$ cat config.mk
export PLATFORM = asap7
export DESIGN_NAME = ml_search_scheduler_flat
export DESIGN_NICKNAME = d
export VERILOG_FILES = /design/src/rtl/ml_search_scheduler_if.sv /design/src/rtl/ml_search_scheduler.sv /design/src/flat_wrapper.sv
export SDC_FILE = /design/constraint.sdc
export NUM_CORES = 1
export LEC_CHECK = 0
export ABC_CLOCK_PERIOD_IN_PS = 330
export CORE_ASPECT_RATIO = 0.9
export CORE_UTILIZATION = 40
export CORNER = TC
export CTS_CLUSTER_DIAMETER = 20
export CTS_CLUSTER_SIZE = 8
export DETAILED_ROUTE_END_ITERATION = 12
export DONT_BUFFER_PORTS = 1
export HOLD_SLACK_MARGIN = 15.0
export MAX_ROUTING_LAYER = M5
export PLACE_DENSITY = 0.57
export SLEW_MARGIN = 0
export SYNTH_ARGS = -nofsm -noshare
export SYNTH_HDL_FRONTEND = slang
export SYNTH_SLANG_ARGS = --single-unit
export TNS_END_PERCENT = 100
$ cat constraint.sdc
# times in ps, capacitances in fF
create_clock -name clk -period 330 [get_ports clk]
set_input_delay 0 -clock clk [delete_from_list [all_inputs] [get_ports clk]]
set_output_delay 0 -clock clk [all_outputs]
set_load 2 [all_outputs]
$ cat src/rtl/ml_search_scheduler_if.sv
`default_nettype none
// ============================================================================
// Module  : ml_search_scheduler_if
// Brief   : Start/status, metric-engine handshake and decision bus of the
//           ML search scheduler.
// Rev     : 1.0
// ============================================================================
interface ml_search_scheduler_if #(
   parameter int MW = 32
);
   logic          start;
   logic          busy;
   logic          cand_req;
   logic [4:0]    cand_q;
   logic          cand_ack;
   logic          met_valid;
   logic [MW-1:0] met_value;
   logic [2:0]    met_Imin_1;
   logic [2:0]    met_Qmin_1;
   logic [2:0]    met_Imin_2;
   logic [2:0]    met_Qmin_2;
   logic          dec_valid;
   logic [4:0]    q_min;
   logic [2:0]    m_Imin_1;
   logic [2:0]    m_Qmin_1;
   logic [2:0]    m_Imin_2;
   logic [2:0]    m_Qmin_2;
   logic [MW-1:0] min_metric;
   logic          err;

   // The scheduler itself
   modport slave (
      input  start, cand_ack, met_valid, met_value,
             met_Imin_1, met_Qmin_1, met_Imin_2, met_Qmin_2,
      output busy, cand_req, cand_q, dec_valid, q_min,
             m_Imin_1, m_Qmin_1, m_Imin_2, m_Qmin_2, min_metric, err
   );

   // Controller / metric engine / mapping stage side
   modport master (
      output start, cand_ack, met_valid, met_value,
             met_Imin_1, met_Qmin_1, met_Imin_2, met_Qmin_2,
      input  busy, cand_req, cand_q, dec_valid, q_min,
             m_Imin_1, m_Qmin_1, m_Imin_2, m_Qmin_2, min_metric, err
   );
endinterface
`default_nettype wire

$ cat src/rtl/ml_search_scheduler.sv
`default_nettype none
// ============================================================================
// Module  : ml_search_scheduler
// Brief   : Walks all NUM_Q candidate matrices through the metric engine and
//           emits the minimum-metric candidate as a one-cycle decision.
// Rev     : 1.0
// ============================================================================
module ml_search_scheduler #(
   parameter int NUM_Q = 16,
   parameter int MW    = 32
) (
   input  wire logic             clk,
   input  wire logic             rst,
   ml_search_scheduler_if.slave  bus
);

   localparam logic [4:0] c_Q_LAST = 5'(NUM_Q - 1);

   typedef enum logic [1:0] {
      S_IDLE  = 2'd0,
      S_ISSUE = 2'd1,
      S_WAIT  = 2'd2,
      S_DONE  = 2'd3
   } state_t;

   state_t        r_state;
   state_t        w_state_nxt;

   logic [4:0]    r_q;
   logic [4:0]    w_q_nxt;
   logic          r_err;
   logic          w_err_nxt;
   logic          w_load_best;

   logic          r_busy;
   logic          r_cand_req;
   logic          r_dec_valid;

   logic [MW-1:0] r_min_metric;
   logic [4:0]    r_q_min;
   logic [2:0]    r_m_imin_1;
   logic [2:0]    r_m_qmin_1;
   logic [2:0]    r_m_imin_2;
   logic [2:0]    r_m_qmin_2;

   always_ff @(posedge clk) begin
      if (rst) begin
         r_state <= S_IDLE;
      end else begin
         r_state <= w_state_nxt;
      end
   end

   always_comb begin
      w_state_nxt = r_state;
      w_q_nxt     = r_q;
      w_err_nxt   = r_err;
      w_load_best = 1'b0;

      case (r_state)
         S_IDLE: begin
            if (bus.start) begin
               w_state_nxt = S_ISSUE;
               w_q_nxt     = 5'd0;
               w_err_nxt   = 1'b0;
            end
         end
         S_ISSUE: begin
            if (bus.cand_ack) begin
               w_state_nxt = S_WAIT;
            end
         end
         S_WAIT: begin
            if (bus.met_valid) begin
               // Strict compare: an equal metric never displaces an earlier candidate
               w_load_best = (r_q == 5'd0) || (bus.met_value < r_min_metric);
               if (r_q == c_Q_LAST) begin
                  w_state_nxt = S_DONE;
               end else begin
                  w_q_nxt     = r_q + 5'd1;
                  w_state_nxt = S_ISSUE;
               end
            end
         end
         S_DONE: begin
            w_state_nxt = S_IDLE;
         end
         default: begin
            w_state_nxt = S_IDLE;
         end
      endcase

      // Protocol violations win over the clear done by an accepted start
      if (bus.met_valid && (r_state != S_WAIT)) begin
         w_err_nxt = 1'b1;
      end
      if (bus.start && (r_state != S_IDLE)) begin
         w_err_nxt = 1'b1;
      end
   end

   always_ff @(posedge clk) begin
      if (rst) begin
         r_q          <= 5'd0;
         r_err        <= 1'b0;
         r_busy       <= 1'b0;
         r_cand_req   <= 1'b0;
         r_dec_valid  <= 1'b0;
         r_min_metric <= '0;
         r_q_min      <= 5'd0;
         r_m_imin_1   <= 3'd0;
         r_m_qmin_1   <= 3'd0;
         r_m_imin_2   <= 3'd0;
         r_m_qmin_2   <= 3'd0;
      end else begin
         r_q         <= w_q_nxt;
         r_err       <= w_err_nxt;
         // Status strobes are decoded from the next state so they align with it
         r_busy      <= (w_state_nxt != S_IDLE);
         r_cand_req  <= (w_state_nxt == S_ISSUE);
         r_dec_valid <= (w_state_nxt == S_DONE);
         if (w_load_best) begin
            r_min_metric <= bus.met_value;
            r_q_min      <= r_q;
            r_m_imin_1   <= bus.met_Imin_1;
            r_m_qmin_1   <= bus.met_Qmin_1;
            r_m_imin_2   <= bus.met_Imin_2;
            r_m_qmin_2   <= bus.met_Qmin_2;
         end
      end
   end

   assign bus.busy       = r_busy;
   assign bus.cand_req   = r_cand_req;
   assign bus.cand_q     = r_q;
   assign bus.dec_valid  = r_dec_valid;
   assign bus.err        = r_err;
   assign bus.min_metric = r_min_metric;
   assign bus.q_min      = r_q_min;
   assign bus.m_Imin_1   = r_m_imin_1;
   assign bus.m_Qmin_1   = r_m_qmin_1;
   assign bus.m_Imin_2   = r_m_imin_2;
   assign bus.m_Qmin_2   = r_m_qmin_2;

endmodule
`default_nettype wire

$ cat src/flat_wrapper.sv
// flat-port wrapper written by rule: the top's interface ports become plain ports
module ml_search_scheduler_flat 
#(
   parameter int NUM_Q = 16,
   parameter int MW    = 32
)
  (clk, rst, bus_start, bus_cand_ack, bus_met_valid, bus_met_value, bus_met_Imin_1, bus_met_Qmin_1, bus_met_Imin_2, bus_met_Qmin_2, bus_busy, bus_cand_req, bus_cand_q, bus_dec_valid, bus_q_min, bus_m_Imin_1, bus_m_Qmin_1, bus_m_Imin_2, bus_m_Qmin_2, bus_min_metric, bus_err);
  ml_search_scheduler_if #(.MW(MW)) bus_i ();
  input  wire logic clk;
  input  wire logic rst;
  input wire logic [$bits(bus_i.start)-1:0] bus_start;
  input wire logic [$bits(bus_i.cand_ack)-1:0] bus_cand_ack;
  input wire logic [$bits(bus_i.met_valid)-1:0] bus_met_valid;
  input wire logic [$bits(bus_i.met_value)-1:0] bus_met_value;
  input wire logic [$bits(bus_i.met_Imin_1)-1:0] bus_met_Imin_1;
  input wire logic [$bits(bus_i.met_Qmin_1)-1:0] bus_met_Qmin_1;
  input wire logic [$bits(bus_i.met_Imin_2)-1:0] bus_met_Imin_2;
  input wire logic [$bits(bus_i.met_Qmin_2)-1:0] bus_met_Qmin_2;
  output wire logic [$bits(bus_i.busy)-1:0] bus_busy;
  output wire logic [$bits(bus_i.cand_req)-1:0] bus_cand_req;
  output wire logic [$bits(bus_i.cand_q)-1:0] bus_cand_q;
  output wire logic [$bits(bus_i.dec_valid)-1:0] bus_dec_valid;
  output wire logic [$bits(bus_i.q_min)-1:0] bus_q_min;
  output wire logic [$bits(bus_i.m_Imin_1)-1:0] bus_m_Imin_1;
  output wire logic [$bits(bus_i.m_Qmin_1)-1:0] bus_m_Qmin_1;
  output wire logic [$bits(bus_i.m_Imin_2)-1:0] bus_m_Imin_2;
  output wire logic [$bits(bus_i.m_Qmin_2)-1:0] bus_m_Qmin_2;
  output wire logic [$bits(bus_i.min_metric)-1:0] bus_min_metric;
  output wire logic [$bits(bus_i.err)-1:0] bus_err;
  assign bus_i.start = bus_start;
  assign bus_i.cand_ack = bus_cand_ack;
  assign bus_i.met_valid = bus_met_valid;
  assign bus_i.met_value = bus_met_value;
  assign bus_i.met_Imin_1 = bus_met_Imin_1;
  assign bus_i.met_Qmin_1 = bus_met_Qmin_1;
  assign bus_i.met_Imin_2 = bus_met_Imin_2;
  assign bus_i.met_Qmin_2 = bus_met_Qmin_2;
  assign bus_busy = bus_i.busy;
  assign bus_cand_req = bus_i.cand_req;
  assign bus_cand_q = bus_i.cand_q;
  assign bus_dec_valid = bus_i.dec_valid;
  assign bus_q_min = bus_i.q_min;
  assign bus_m_Imin_1 = bus_i.m_Imin_1;
  assign bus_m_Qmin_1 = bus_i.m_Qmin_1;
  assign bus_m_Imin_2 = bus_i.m_Imin_2;
  assign bus_m_Qmin_2 = bus_i.m_Qmin_2;
  assign bus_min_metric = bus_i.min_metric;
  assign bus_err = bus_i.err;
  ml_search_scheduler #(.NUM_Q(NUM_Q), .MW(MW)) u_core (.clk(clk), .rst(rst), .bus(bus_i));
endmodule
After elaboration in Yosys (flattened, before gate mapping)
Cells that the tools add are included.
- output and inout port bits: 58
- memories kept: 0
- logic and storage cells: 51
- RAM bits: 0
- input port bits: 49
- latch bits: 0
- ROM bits: 0
- register bits after elaboration: 60
- bitwise operators: 0
- multipliers: 0
- shift operators: 0
- eq/ne operators: 10
- add/subtract/negate cells: 1
- div/mod/pow operators: 0
- reduce and logical (&&, ||, !) cells: 12
- muxes and demuxes: 15
- magnitude comparators: 1
- operator list (cell ; number):
    32-bit < comparator ; 1
    5-bit 2-to-1 mux ; 3
    5-bit case mux with 2 select lines ; 1
    2-bit 2-to-1 mux ; 4
    2-bit inequality test, second input constant ; 4
    2-bit case mux with 4 select lines ; 1
    2-bit equality test, second input constant ; 3
    1-bit 2-to-1 mux ; 6
    2-bit nonzero test ; 3
    3-bit nonzero test ; 2
    5-bit by 1-bit adder with 5-bit output, second input constant ; 1
    5-bit by 4-bit equality test with 1-bit output, second input constant ; 1
    5-bit logical NOT ; 1
    2-bit by 1-bit equality test with 1-bit output, second input constant ; 2
    4-bit AND reduction ; 1
    1-bit logical AND ; 2
    2-bit logical NOT ; 1
    2-bit AND reduction ; 1
    1-bit logical OR ; 1

Longest topological paths before layout
Gate-level depths: netlist of the first run.
- depth in word-level cells: 5
- mapped depth: 9
- gate-level depth less buffers: 7

Least setup slack after synthesis of the first run
No wires, ideal clock.
- kind: register -> register
- from: reg u_core.r_min_metric[15], in the netlist u_core.bus.min_metric[15]
- to: reg u_core.r_m_imin_1[0], in the netlist u_core.bus.m_Imin_1[0]
- required time: 310.8 ps
- period minus slack after synthesis: 367.0 ps
- cell stages (with the launch flop): 10
- arrival time: 347.8 ps
- slack: -37.0 ps
- buffers on the path: 2
- setup time: 19.2 ps
- cells stage by stage: DFFHQNx1 -> XOR2x2 -> OA211x2 -> OA211x2 -> OA211x2 -> OR4x2 -> NOR2x2 -> BUFx6f -> BUFx6f -> AO211x2
- longest elaborated chain between the ends: 4
- RTL lines (what ; RTL line ; text):
    from (decl) ; ml_search_scheduler.sv:39 ; logic [MW-1:0] r_min_metric;
    from (signal assigned) ; ml_search_scheduler.sv:123 ; r_min_metric <= bus.met_value;
    32-bit < comparator ; ml_search_scheduler.sv:76 ; w_load_best = (r_q == 5'd0) || (bus.met_value < r_min_metric);
    1-bit logical OR ; ml_search_scheduler.sv:76 ;
    1-bit 2-to-1 mux ; ml_search_scheduler.sv:74 ; if (bus.met_valid) begin
    1-bit 2-to-1 mux ; ml_search_scheduler.sv:60 ; case (r_state)
    to (signal assigned) ; ml_search_scheduler.sv:125 ; r_m_imin_1 <= bus.met_Imin_1;
    to (decl) ; ml_search_scheduler.sv:41 ; logic [2:0] r_m_imin_1;
No other way between the ends.
A chain may end at the register's enable or synchronous reset.

Final worst setup path of the first run
- from: reg u_core.r_min_metric[14], in the netlist u_core.bus.min_metric[14]
- to: reg u_core.r_m_imin_2[1], in the netlist u_core.bus.m_Imin_2[1]
- longest elaborated chain between the ends: 4
- RTL lines (what ; RTL line ; text):
    32-bit < comparator ; ml_search_scheduler.sv:76 ;
    1-bit logical OR ; ml_search_scheduler.sv:76 ;
    1-bit 2-to-1 mux ; ml_search_scheduler.sv:74 ;
    1-bit 2-to-1 mux ; ml_search_scheduler.sv:60 ;
    to (signal assigned) ; ml_search_scheduler.sv:127 ; r_m_imin_2 <= bus.met_Imin_2;
    to (decl) ; ml_search_scheduler.sv:43 ; logic [2:0] r_m_imin_2;
No other way between the ends.

==> results of run 1 <==
[worst max-delay path: stages, from the launching register on]
cell and delay, ps:
DFFHQNx1 58, XOR2x2 30, OA211x2 39, OA211x2 37, OA211x2 32, OR4x2 51, NOR2x2 21, BUFx6f 29
AO211x2 37
[state kept, by name, indices dropped and copies added (netlist names)]
signal,cells
u_core.bus.dec_valid,1
u_core.bus.m_Qmin_1,3
u_core.r_state,2
u_core.bus.min_metric,32
u_core.bus.busy,1
u_core.bus.m_Imin_2,3
u_core.bus.cand_q,5
u_core.bus.m_Imin_1,3
u_core.bus.cand_req,1
u_core.bus.err,1
u_core.bus.m_Qmin_2,3
u_core.bus.q_min,5
[per-layer routing]
metal / wire (um) / part of all wire (%) / up-vias
M3: 960 / 50 / 459
M2: 659 / 34 / 3481
M1: - / - / 2472
M5: 70 / 3.6 / 0
M7: 0 / 0 / -
M6: 0 / 0 / 0
M4: 228 / 12 / 82
[area by class of cell]
cell class / count / area share [%]
inverters: 67 / 3.220
clock buffers: 15 / 2.152
flip-flops and latches: 60 / 19.13
well taps: 90 / 2.869
clock inverters: 1 / 0.07969
multi-input cells: 365 / 47.69
repair buffers: 296 / 24.86
[placed cells by master, fill, tap and decap left out, drive strengths merged, types with 6 or more instances in the layout]
cell,count
AND4,7
OA211,10
OR3,9
AND2,14
AOI21,6
NOR2,54
DFFHQN,60
AND3,57
OR2,6
AO21,10
XOR2,17
MAJ,10
INV,68
AO32,45
BUF,311
AO211,44
OA21,55
[cells by family (layout without fill, tap and decap cells)]
group / after synthesis / after routing / synth area share, %
flip-flops: 60 / 60 / 25.83
adder cells (fa/ha/maj): 10 / 10 / 1.937
buffers and inverters: 113 / 379 / 9.772
XOR/XNOR: 17 / 17 / 4.025
AND/OR/NAND/NOR: 153 / 153 / 20.12
AO/OA/AOI/OAI: 185 / 185 / 38.31
[worst min-delay path by stage]
stage | from | slack (ps) | endpoint
final | rst | 24 | u_core.bus.cand_q[3]
after global placement | rst | -4 | u_core.bus.cand_q[3]
after CTS | bus_met_value[8] | -26 | u_core.bus.min_metric[8]
after global routing | bus_met_valid | 20 | u_core.bus.dec_valid
after detailed placement | rst | -4 | u_core.bus.cand_q[3]
after floorplan | rst | 20 | u_core.bus.cand_q[2]
[repair_timing]
action                                 4_1_cts  5_1_grt
setup endpoints to repair                   49       49
pin swaps                                    0        0
gates resized for setup                      0        0
hold buffers                               133      111
endpoints found under the hold margin       60       37
[report_power, final]
part           switching (mW)  internal (mW)  leakage [nW]  total, mW
registers             0.00366          0.221          13.2      0.225
logic                  0.0484         0.0571          77.6      0.106
clock network          0.0844          0.111          2.65      0.196
total                   0.136          0.390          93.4      0.527
==> impl_metrics.env, run 1 <==
export IMPL_ys_seq_area_share_pct=25.83
export IMPL_grt_util_m2_pct=20.34
export IMPL_maxCapViolCount=0
export IMPL_place_congestion=0.6121
export IMPL_path_clk_slew_ps=21
export IMPL_crit_path_end="u_core.bus.m_Imin_2[1]"
export IMPL_dieArea_um2=225.5
export IMPL_root_buffer="BUFx4"
export IMPL_die_h_um=14.35
export IMPL_multi_input_area_um2=43.62
export IMPL_skew_ps=4.274
export IMPL_final_max_slew_viol_count=0
export IMPL_status="finished, violations left"
export IMPL_cts_made_buffers=9
export IMPL_ir_drop_v=0.002271
export IMPL_yosysTopAreaCell="DFFHQNx1"
export IMPL_hold_viol=0
export IMPL_dpl_cell_area_um2=71.65
export IMPL_postSynthCellCount=538
export IMPL_io_pins=107
export IMPL_portBuffers=0
export IMPL_grt_pass1_wl_mm=2.834
export IMPL_reg2reg_from="u_core.bus.min_metric[14]"
export IMPL_layout_drive_gt1_share_pct=58.83
export IMPL_async_flop_share_pct=0
export IMPL_via_count=6494
export IMPL_cp_end_kind="flop"
export IMPL_power_per_cell_area_mw_per_mm2=5756
export IMPL_critPathArrivalTime_ps=406
export IMPL_fp_row_count=45
export IMPL_syn_cell_area_um2=67.74
export IMPL_first_pass_iters=4
export IMPL_drcViolationCount=0
export IMPL_r2r_end="u_core.bus.m_Imin_2[1]"
export IMPL_grt_remaining_overflow=0
export IMPL_diodes=0
export IMPL_wl_mm=1.919
export IMPL_grt_max_degree=44
export IMPL_p_total_mw=0.5265
export IMPL_die_x_um=15.72
export IMPL_setup_viol=49
export IMPL_finalCriticalPeriod_ps=355.8
export IMPL_yosysWarnings=1
export IMPL_design_core_area_um2=166.0
export IMPL_drt_iter0_markers=193
export IMPL_place_inst=634
export IMPL_tightest_slew_ps=119.4
export IMPL_yosysMostFrequentCell="INVx1"
export IMPL_gr_usage_all_layers_pct=12.66
export IMPL_r2r_slack_ps=-26
export IMPL_ys_flop_type="DFFHQNx1"
export IMPL_synth_cell_types=28
export IMPL_nFillCells=840
export IMPL_netlist_top_cells_count="67 x INVx1, 60 x DFFHQNx1, 57 x AND3x1"
export IMPL_dp_hpwl_mm=1.152
export IMPL_regArea_um2=17.50
export IMPL_ant_nets=0
export IMPL_cts_tree="done"
export IMPL_pre_cts_ws_ps=-21.96
export IMPL_hp_class="in -> reg"
export IMPL_clk_latency_ps=63
export IMPL_design_area_um2=91.47
export IMPL_syn_nets=587
export IMPL_rsz0062_at_grt="yes"
export IMPL_grt_busiest_layer="M2"
export IMPL_clockBufferDepth=2
export IMPL_fin_crit_sh_pct=107.8
export IMPL_routedWlPerCell_um=2.147
export IMPL_slew_headroom_pct=62.68
export IMPL_p_leak_nw=93.40
export IMPL_ys_seq_elements=60
export IMPL_start_util_pct=40.81
export IMPL_min_path_cells=6
export IMPL_htree_levels=3
export IMPL_grtUsagem4_pct=4.474
export IMPL_synth_top_area_share_pct=25.83
export IMPL_critPathLaunch="u_core.bus.min_metric[14]"
export IMPL_worstSetupStartpointType="flop"
export IMPL_hold_ws_ps=23.76
export IMPL_r2r_cells=8
export IMPL_cts_sinks=60
export IMPL_criticalPathCategory="reg -> reg"
export IMPL_final_cells=894
export IMPL_crit_required_ps=381
export IMPL_crit_fanout=18
export IMPL_fmax_mhz=2810
export IMPL_worst_slack_ps=-25.84
export IMPL_ys_top_cells_by_area="DFFHQNx1 26%, AO211x2 15%, OA21x2 8.3%, AO32x1 7.7%, AND3x1 7.4%"
export IMPL_use_m3_pct=20.18
export IMPL_vias_per_cell=7.264
export IMPL_utilization_pct=55.11
export IMPL_area_growth_pct=35.04
export IMPL_synth_area_per_cell_um2=0.1259
export IMPL_final_nets=848
export IMPL_cts_setup_buffers=0
export IMPL_grt_pass1_vias=5749
export IMPL_finalSetupTns_ps=-931.5
export IMPL_violations="setup timing"
(Power assumes the default switching activity.)
==> run 2, diff against run 1 <==
- ABC_CLOCK_PERIOD_IN_PS: 330 -> 391
- PLACE_DENSITY: 0.57 -> 0.55
- clock period: 330 -> 391 ps (I/O delays scaled with it)
==> run 2 against run 1 <==
The flow now finishes without violations. Critical path type unchanged. Clock skew is essentially flat. Largest power group unchanged. Worst hold slack got worse by 2.3 ps. Non-clock buffer count is 34 lower. Highest routed layer unchanged. Fmax decreased by 4.3%.
==> impl_metrics.env, run 2 (synthesis gave the netlist of run 1 again) <==
export IMPL_status="finished clean"
export IMPL_die_x_um=15.72
export IMPL_p_total_mw=0.4637
export IMPL_path_clk_slew_ps=23
export IMPL_htree_levels=3
export IMPL_worst_slack_ps=19.06
export IMPL_start_util_pct=40.81
export IMPL_largest_register_ffs=32
export IMPL_pre_cts_ws_ps=27.65
export IMPL_wl_m2_um=663
export IMPL_hold_ws_ps=21.44
export IMPL_p_leak_nw=87.10
export IMPL_ant_nets=0
export IMPL_criticalPathCategory="reg -> reg"
export IMPL_grt_pass1_vias=5450
export IMPL_layout_common_cells="246 x BUFx2, 66 x INVx1, 60 x DFFHQNx1"
export IMPL_dp_hpwl_mm=1.068
export IMPL_fp_row_count=45
export IMPL_crit_required_ps=450
export IMPL_wl_m4_um=206
export IMPL_setup_viol=0
export IMPL_final_max_slew_viol_count=0
export IMPL_wl_mm=1.847
export IMPL_cts_tree="done"
export IMPL_hold_viol=0
export IMPL_swShare_pct=24.89
export IMPL_first_pass_iters=4
export IMPL_seqPwrFrac_pct=41.2
export IMPL_cp_end_kind="flop"
export IMPL_grt_remaining_overflow=0
export IMPL_cts_sinks=60
export IMPL_clk_latency_ps=64
export IMPL_nFillCells=867
export IMPL_root_buffer="BUFx4"
export IMPL_critPathLaunch="u_core.bus.min_metric[14]"
export IMPL_gr_usage_all_layers_pct=12.16
export IMPL_portBuffers=0
export IMPL_holdCritStartpoint="bus_met_valid"
export IMPL_skew_ps=4.297
export IMPL_routedWlPerCell_um=2.148
export IMPL_crit_fanout=49
export IMPL_via_count=6230
export IMPL_fmax_mhz=2689
export IMPL_pwr_share_clk_pct=40.7
export IMPL_reg2reg_from="u_core.bus.min_metric[14]"
export IMPL_power_per_cell_area_mw_per_mm2=5225
export IMPL_cts_made_buffers=9
export IMPL_multi_input_area_um2=43.62
export IMPL_final_nets=814
export IMPL_power_frac_comb_pct=18.1
export IMPL_design_core_area_um2=166.0
export IMPL_vias_per_cell=7.244
export IMPL_cts_resized=0
export IMPL_grt_max_degree=50
export IMPL_area_growth_pct=31.02
export IMPL_maxCapViolCount=0
export IMPL_layout_commonest_cell="BUFx2"
export IMPL_diodes=0
export IMPL_hp_class="in -> reg"
export IMPL_clockBufferDepth=2
export IMPL_layout_drive_gt1_share_pct=57.01
export IMPL_place_congestion=0.5830
export IMPL_rsz0062_at_grt="no"
export IMPL_drt_iter0_markers=152
export IMPL_grt_pass1_wl_mm=2.716
export IMPL_hold_buffers=125
export IMPL_regArea_um2=17.50
export IMPL_m3_length_um=900
export IMPL_slew_headroom_pct=52.74
export IMPL_drcViolationCount=0
export IMPL_worstSetupStartpointType="flop"
export IMPL_fin_crit_sh_pct=95.13
export IMPL_finalSetupTns_ps=0
export IMPL_io_pins=107
export IMPL_critPathArrivalTime_ps=431
export IMPL_cts_setup_buffers=0
export IMPL_tightest_slew_ps=151.2
export IMPL_finalCriticalPeriod_ps=371.9
export IMPL_ir_drop_v=0.002043
export IMPL_p_int_mw=0.3482
export IMPL_dieArea_um2=225.5
export IMPL_die_h_um=14.35
export IMPL_switching_power_mw=0.1154
==> run 2: cell count changes in the layout (fill, tap and decap cells not counted), sizes merged <==
cell,previous run,this run
BUF,311,278
INV,68,67
==> run 2: layout make-up <==
type                    instances  area share [%]
well taps                      90           2.957
clock buffers                  16           2.661
repair buffers                262           22.19
inverters                      67           3.319
multi-input cells             365           49.15
flip-flops and latches         60           19.71
==> run 2: path summary, 6_finish.rpt <==
kind	end	slack (ps)	depth (start not counted)
min	u_core.bus.dec_valid	21	5
min reg2reg	u_core.bus.dec_valid	75	1
max	u_core.bus.q_min[4]	19	8
max reg2reg	u_core.bus.q_min[4]	19	8
==> run 2: layer usage <==
metal | track usage (%) | vias to the layer above | share of wire [%]
M3 | 18.73 | 443 | 49
M4 | 4.035 | 78 | 11
M2 | 20.30 | 3305 | 36
M5 | 2.434 | 0 | 4.1
M1 | - | 2404 | -
M7 | - | - | 0
M6 | - | 0 | 0
==> run 2: critical path, cell delays in order, from the launching register on <==
cell	delay (ps)
DFFHQNx1	60
XOR2x2	29
OA211x2	39
OA211x2	37
OA211x2	32
OR4x2	53
BUFx6f	41
OA21x2	37
AO221x1	31
==> run 2: metrics by stage <==
stage	instance area, um^2	cells	util, %
3_5_place_dp	68.53	599	41.28
5_1_grt	88.75	860	53.47
3_3_place_gp	68.53	599	41.28
2_1_floorplan	67.74	538	-
4_1_cts	80.00	740	48.20
6_report	88.75	860	53.47
==> run 2: power groups by stage <==
stage | logic (mW) | clock network, mW | registers (mW)
6_report | 0.0839 | 0.189 | 0.191
5_1_grt | 0.0874 | 0.196 | 0.191
4_1_cts | 0.0679 | 0.192 | 0.191
3_5_place_dp | 0.0508 | 0 | 0.198
3_3_place_gp | 0.0506 | 0 | 0.198
2_1_floorplan | 0.0480 | 0 | 0.198
==> run 3, diff against run 2 <==
- REMOVE_ABC_BUFFERS: unset -> 1
==> run 3 against run 2 <==
Setup slack got worse by 9.3 ps. Worst hold slack worse by 1.5 ps. Combinational power increased by 0.7%. Utilization is 0.37 points lower. Clock power is 24% lower. Sequential cell count stayed put. Fmax is 2.4% lower. Routed wire length up 4.0%. Sequential power is essentially flat. Global-route usage increased by 0.46 points. Clock-buffer cell count stayed put. Largest cell class unchanged.
==> impl_metrics.env, run 3 (synthesis gave the netlist of run 1 again) <==
export IMPL_fmax_mhz=2623
export IMPL_crit_required_ps=444
export IMPL_grt_remaining_overflow=0
export IMPL_critPathArrivalTime_ps=434
export IMPL_design_core_area_um2=166.0
export IMPL_switching_power_mw=0.1127
export IMPL_first_pass_iters=3
export IMPL_drcViolationCount=0
export IMPL_pwr_share_clk_pct=34.1
export IMPL_vias_per_cell=7.163
export IMPL_status="finished clean"
export IMPL_power_frac_comb_pct=20.2
export IMPL_final_nets=815
export IMPL_path_clk_slew_ps=21
export IMPL_clockBufferDepth=2
export IMPL_grt_pass1_vias=5387
export IMPL_power_per_cell_area_mw_per_mm2=4745
export IMPL_crit_fanout=26
export IMPL_finalCriticalPeriod_ps=381.3
export IMPL_final_max_slew_viol_count=0
export IMPL_tightest_slew_ps=163.6
export IMPL_via_count=6167
export IMPL_layout_drive_gt1_share_pct=57.07
export IMPL_final_cells=861
export IMPL_io_pins=107
export IMPL_start_util_pct=40.81
export IMPL_cts_resized=0
export IMPL_gr_usage_all_layers_pct=12.62
export IMPL_root_buffer="BUFx4"
export IMPL_diodes=0
export IMPL_swShare_pct=26.95
export IMPL_ant_nets=0
export IMPL_wl_mm=1.921
export IMPL_worstSetupStartpointType="flop"
export IMPL_finalSetupTns_ps=0
export IMPL_setup_viol=0
export IMPL_p_int_mw=0.3054
export IMPL_drt_iter0_markers=139
export IMPL_dpl_cell_area_um2=68.73
export IMPL_criticalPathCategory="reg -> reg"
export IMPL_seqPwrFrac_pct=45.7
export IMPL_cts_tree="done"
export IMPL_fp_row_count=45
export IMPL_skew_ps=4.707
export IMPL_dp_hpwl_mm=1.124
export IMPL_grt_pass1_wl_mm=2.789
export IMPL_die_x_um=15.72
export IMPL_htree_levels=3
export IMPL_p_leak_nw=86.09
export IMPL_fin_crit_sh_pct=97.51
export IMPL_cts_setup_buffers=0
export IMPL_maxCapViolCount=0
export IMPL_ir_drop_v=0.001559
export IMPL_cts_made_buffers=9
export IMPL_design_area_um2=88.14
export IMPL_largest_register_ffs=32
export IMPL_area_growth_pct=30.11
export IMPL_cts_sinks=60
export IMPL_rsz0062_at_grt="no"
export IMPL_grt_max_degree=70
export IMPL_portBuffers=0
export IMPL_place_inst=602
export IMPL_layout_common_cells="246 x BUFx2, 66 x INVx1, 60 x DFFHQNx1"
export IMPL_die_h_um=14.35
export IMPL_clk_latency_ps=64
export IMPL_hp_class="in -> reg"
export IMPL_place_congestion=0.5820
export IMPL_hold_viol=0
export IMPL_layout_commonest_cell="BUFx2"
export IMPL_p_total_mw=0.4182
export IMPL_cp_end_kind="flop"
export IMPL_routedWlPerCell_um=2.231
export IMPL_slew_headroom_pct=48.88
export IMPL_dieArea_um2=225.5
-- run 3: critical path, cell delays in order (launching register included) --
cell	delay, ps
DFFHQNx1	59
XOR2x2	30
OA211x2	40
OA211x2	39
OA211x2	32
OR4x2	56
NOR2x2	17
BUFx6f	36
AO211x2	39
BUFx2	17
-- run 3: final timing paths --
kind	startpoint	to	cells after the start	slack, ps
max	u_core.bus.min_metric[14]	u_core.bus.min_metric[28]	9	10
min	bus_met_valid	u_core.bus.q_min[4]	4	20
max reg2reg	u_core.bus.min_metric[14]	u_core.bus.min_metric[28]	9	10
min reg2reg	u_core.r_state[0]	u_core.bus.dec_valid	1	81
-- run 3: metal layers --
metal / wire (um) / track usage, % / vias to the layer above
M6: 0 / - / 0
M2: 707 / 20.12 / 3294
M5: 66 / 2.560 / 0
M3: 955 / 19.62 / 397
M7: 0 / - / -
M1: - / - / 2406
M4: 192 / 4.947 / 70
-- run 3: layout make-up --
cell class	instances	area (um^2)
timing repair buffer	263	19.76
multi-input combinational	365	43.62
clock buffer	16	1.691
inverter	67	2.945
fill	892	77.86
tap	90	2.624
sequential	60	17.50
-- run 3: stage by stage --
| step | worst slack (ps) | hold WS, ps | utilization (%) |
|---|---|---|---|
| finish | 9.724 | 19.89 | 53.10 |
| floorplan | -117.8 | -5.291 | - |
| detailed placement | 24.19 | -3.927 | 41.41 |
| global route | 1.183 | 16.88 | 53.10 |
| CTS | 9.226 | -27.42 | 47.96 |
| global placement | 23.28 | -3.906 | 41.41 |
-- run 3: power groups by stage --
stage / clock, mW / combinational (mW) / sequential, mW
2_1_floorplan: 0 / 0.0424 / 0.198
3_3_place_gp: 0 / 0.0511 / 0.198
3_5_place_dp: 0 / 0.0513 / 0.198
4_1_cts: 0.144 / 0.0677 / 0.191
5_1_grt: 0.150 / 0.0880 / 0.191
6_report: 0.143 / 0.0845 / 0.191
-- run 3: timing repair --
| action | in CTS | in global routing |
|---|---|---|
| endpoints found under the hold margin | 60 | 45 |
| setup endpoints to repair | 0 | 0 |
| hold buffers | 126 | 117 |
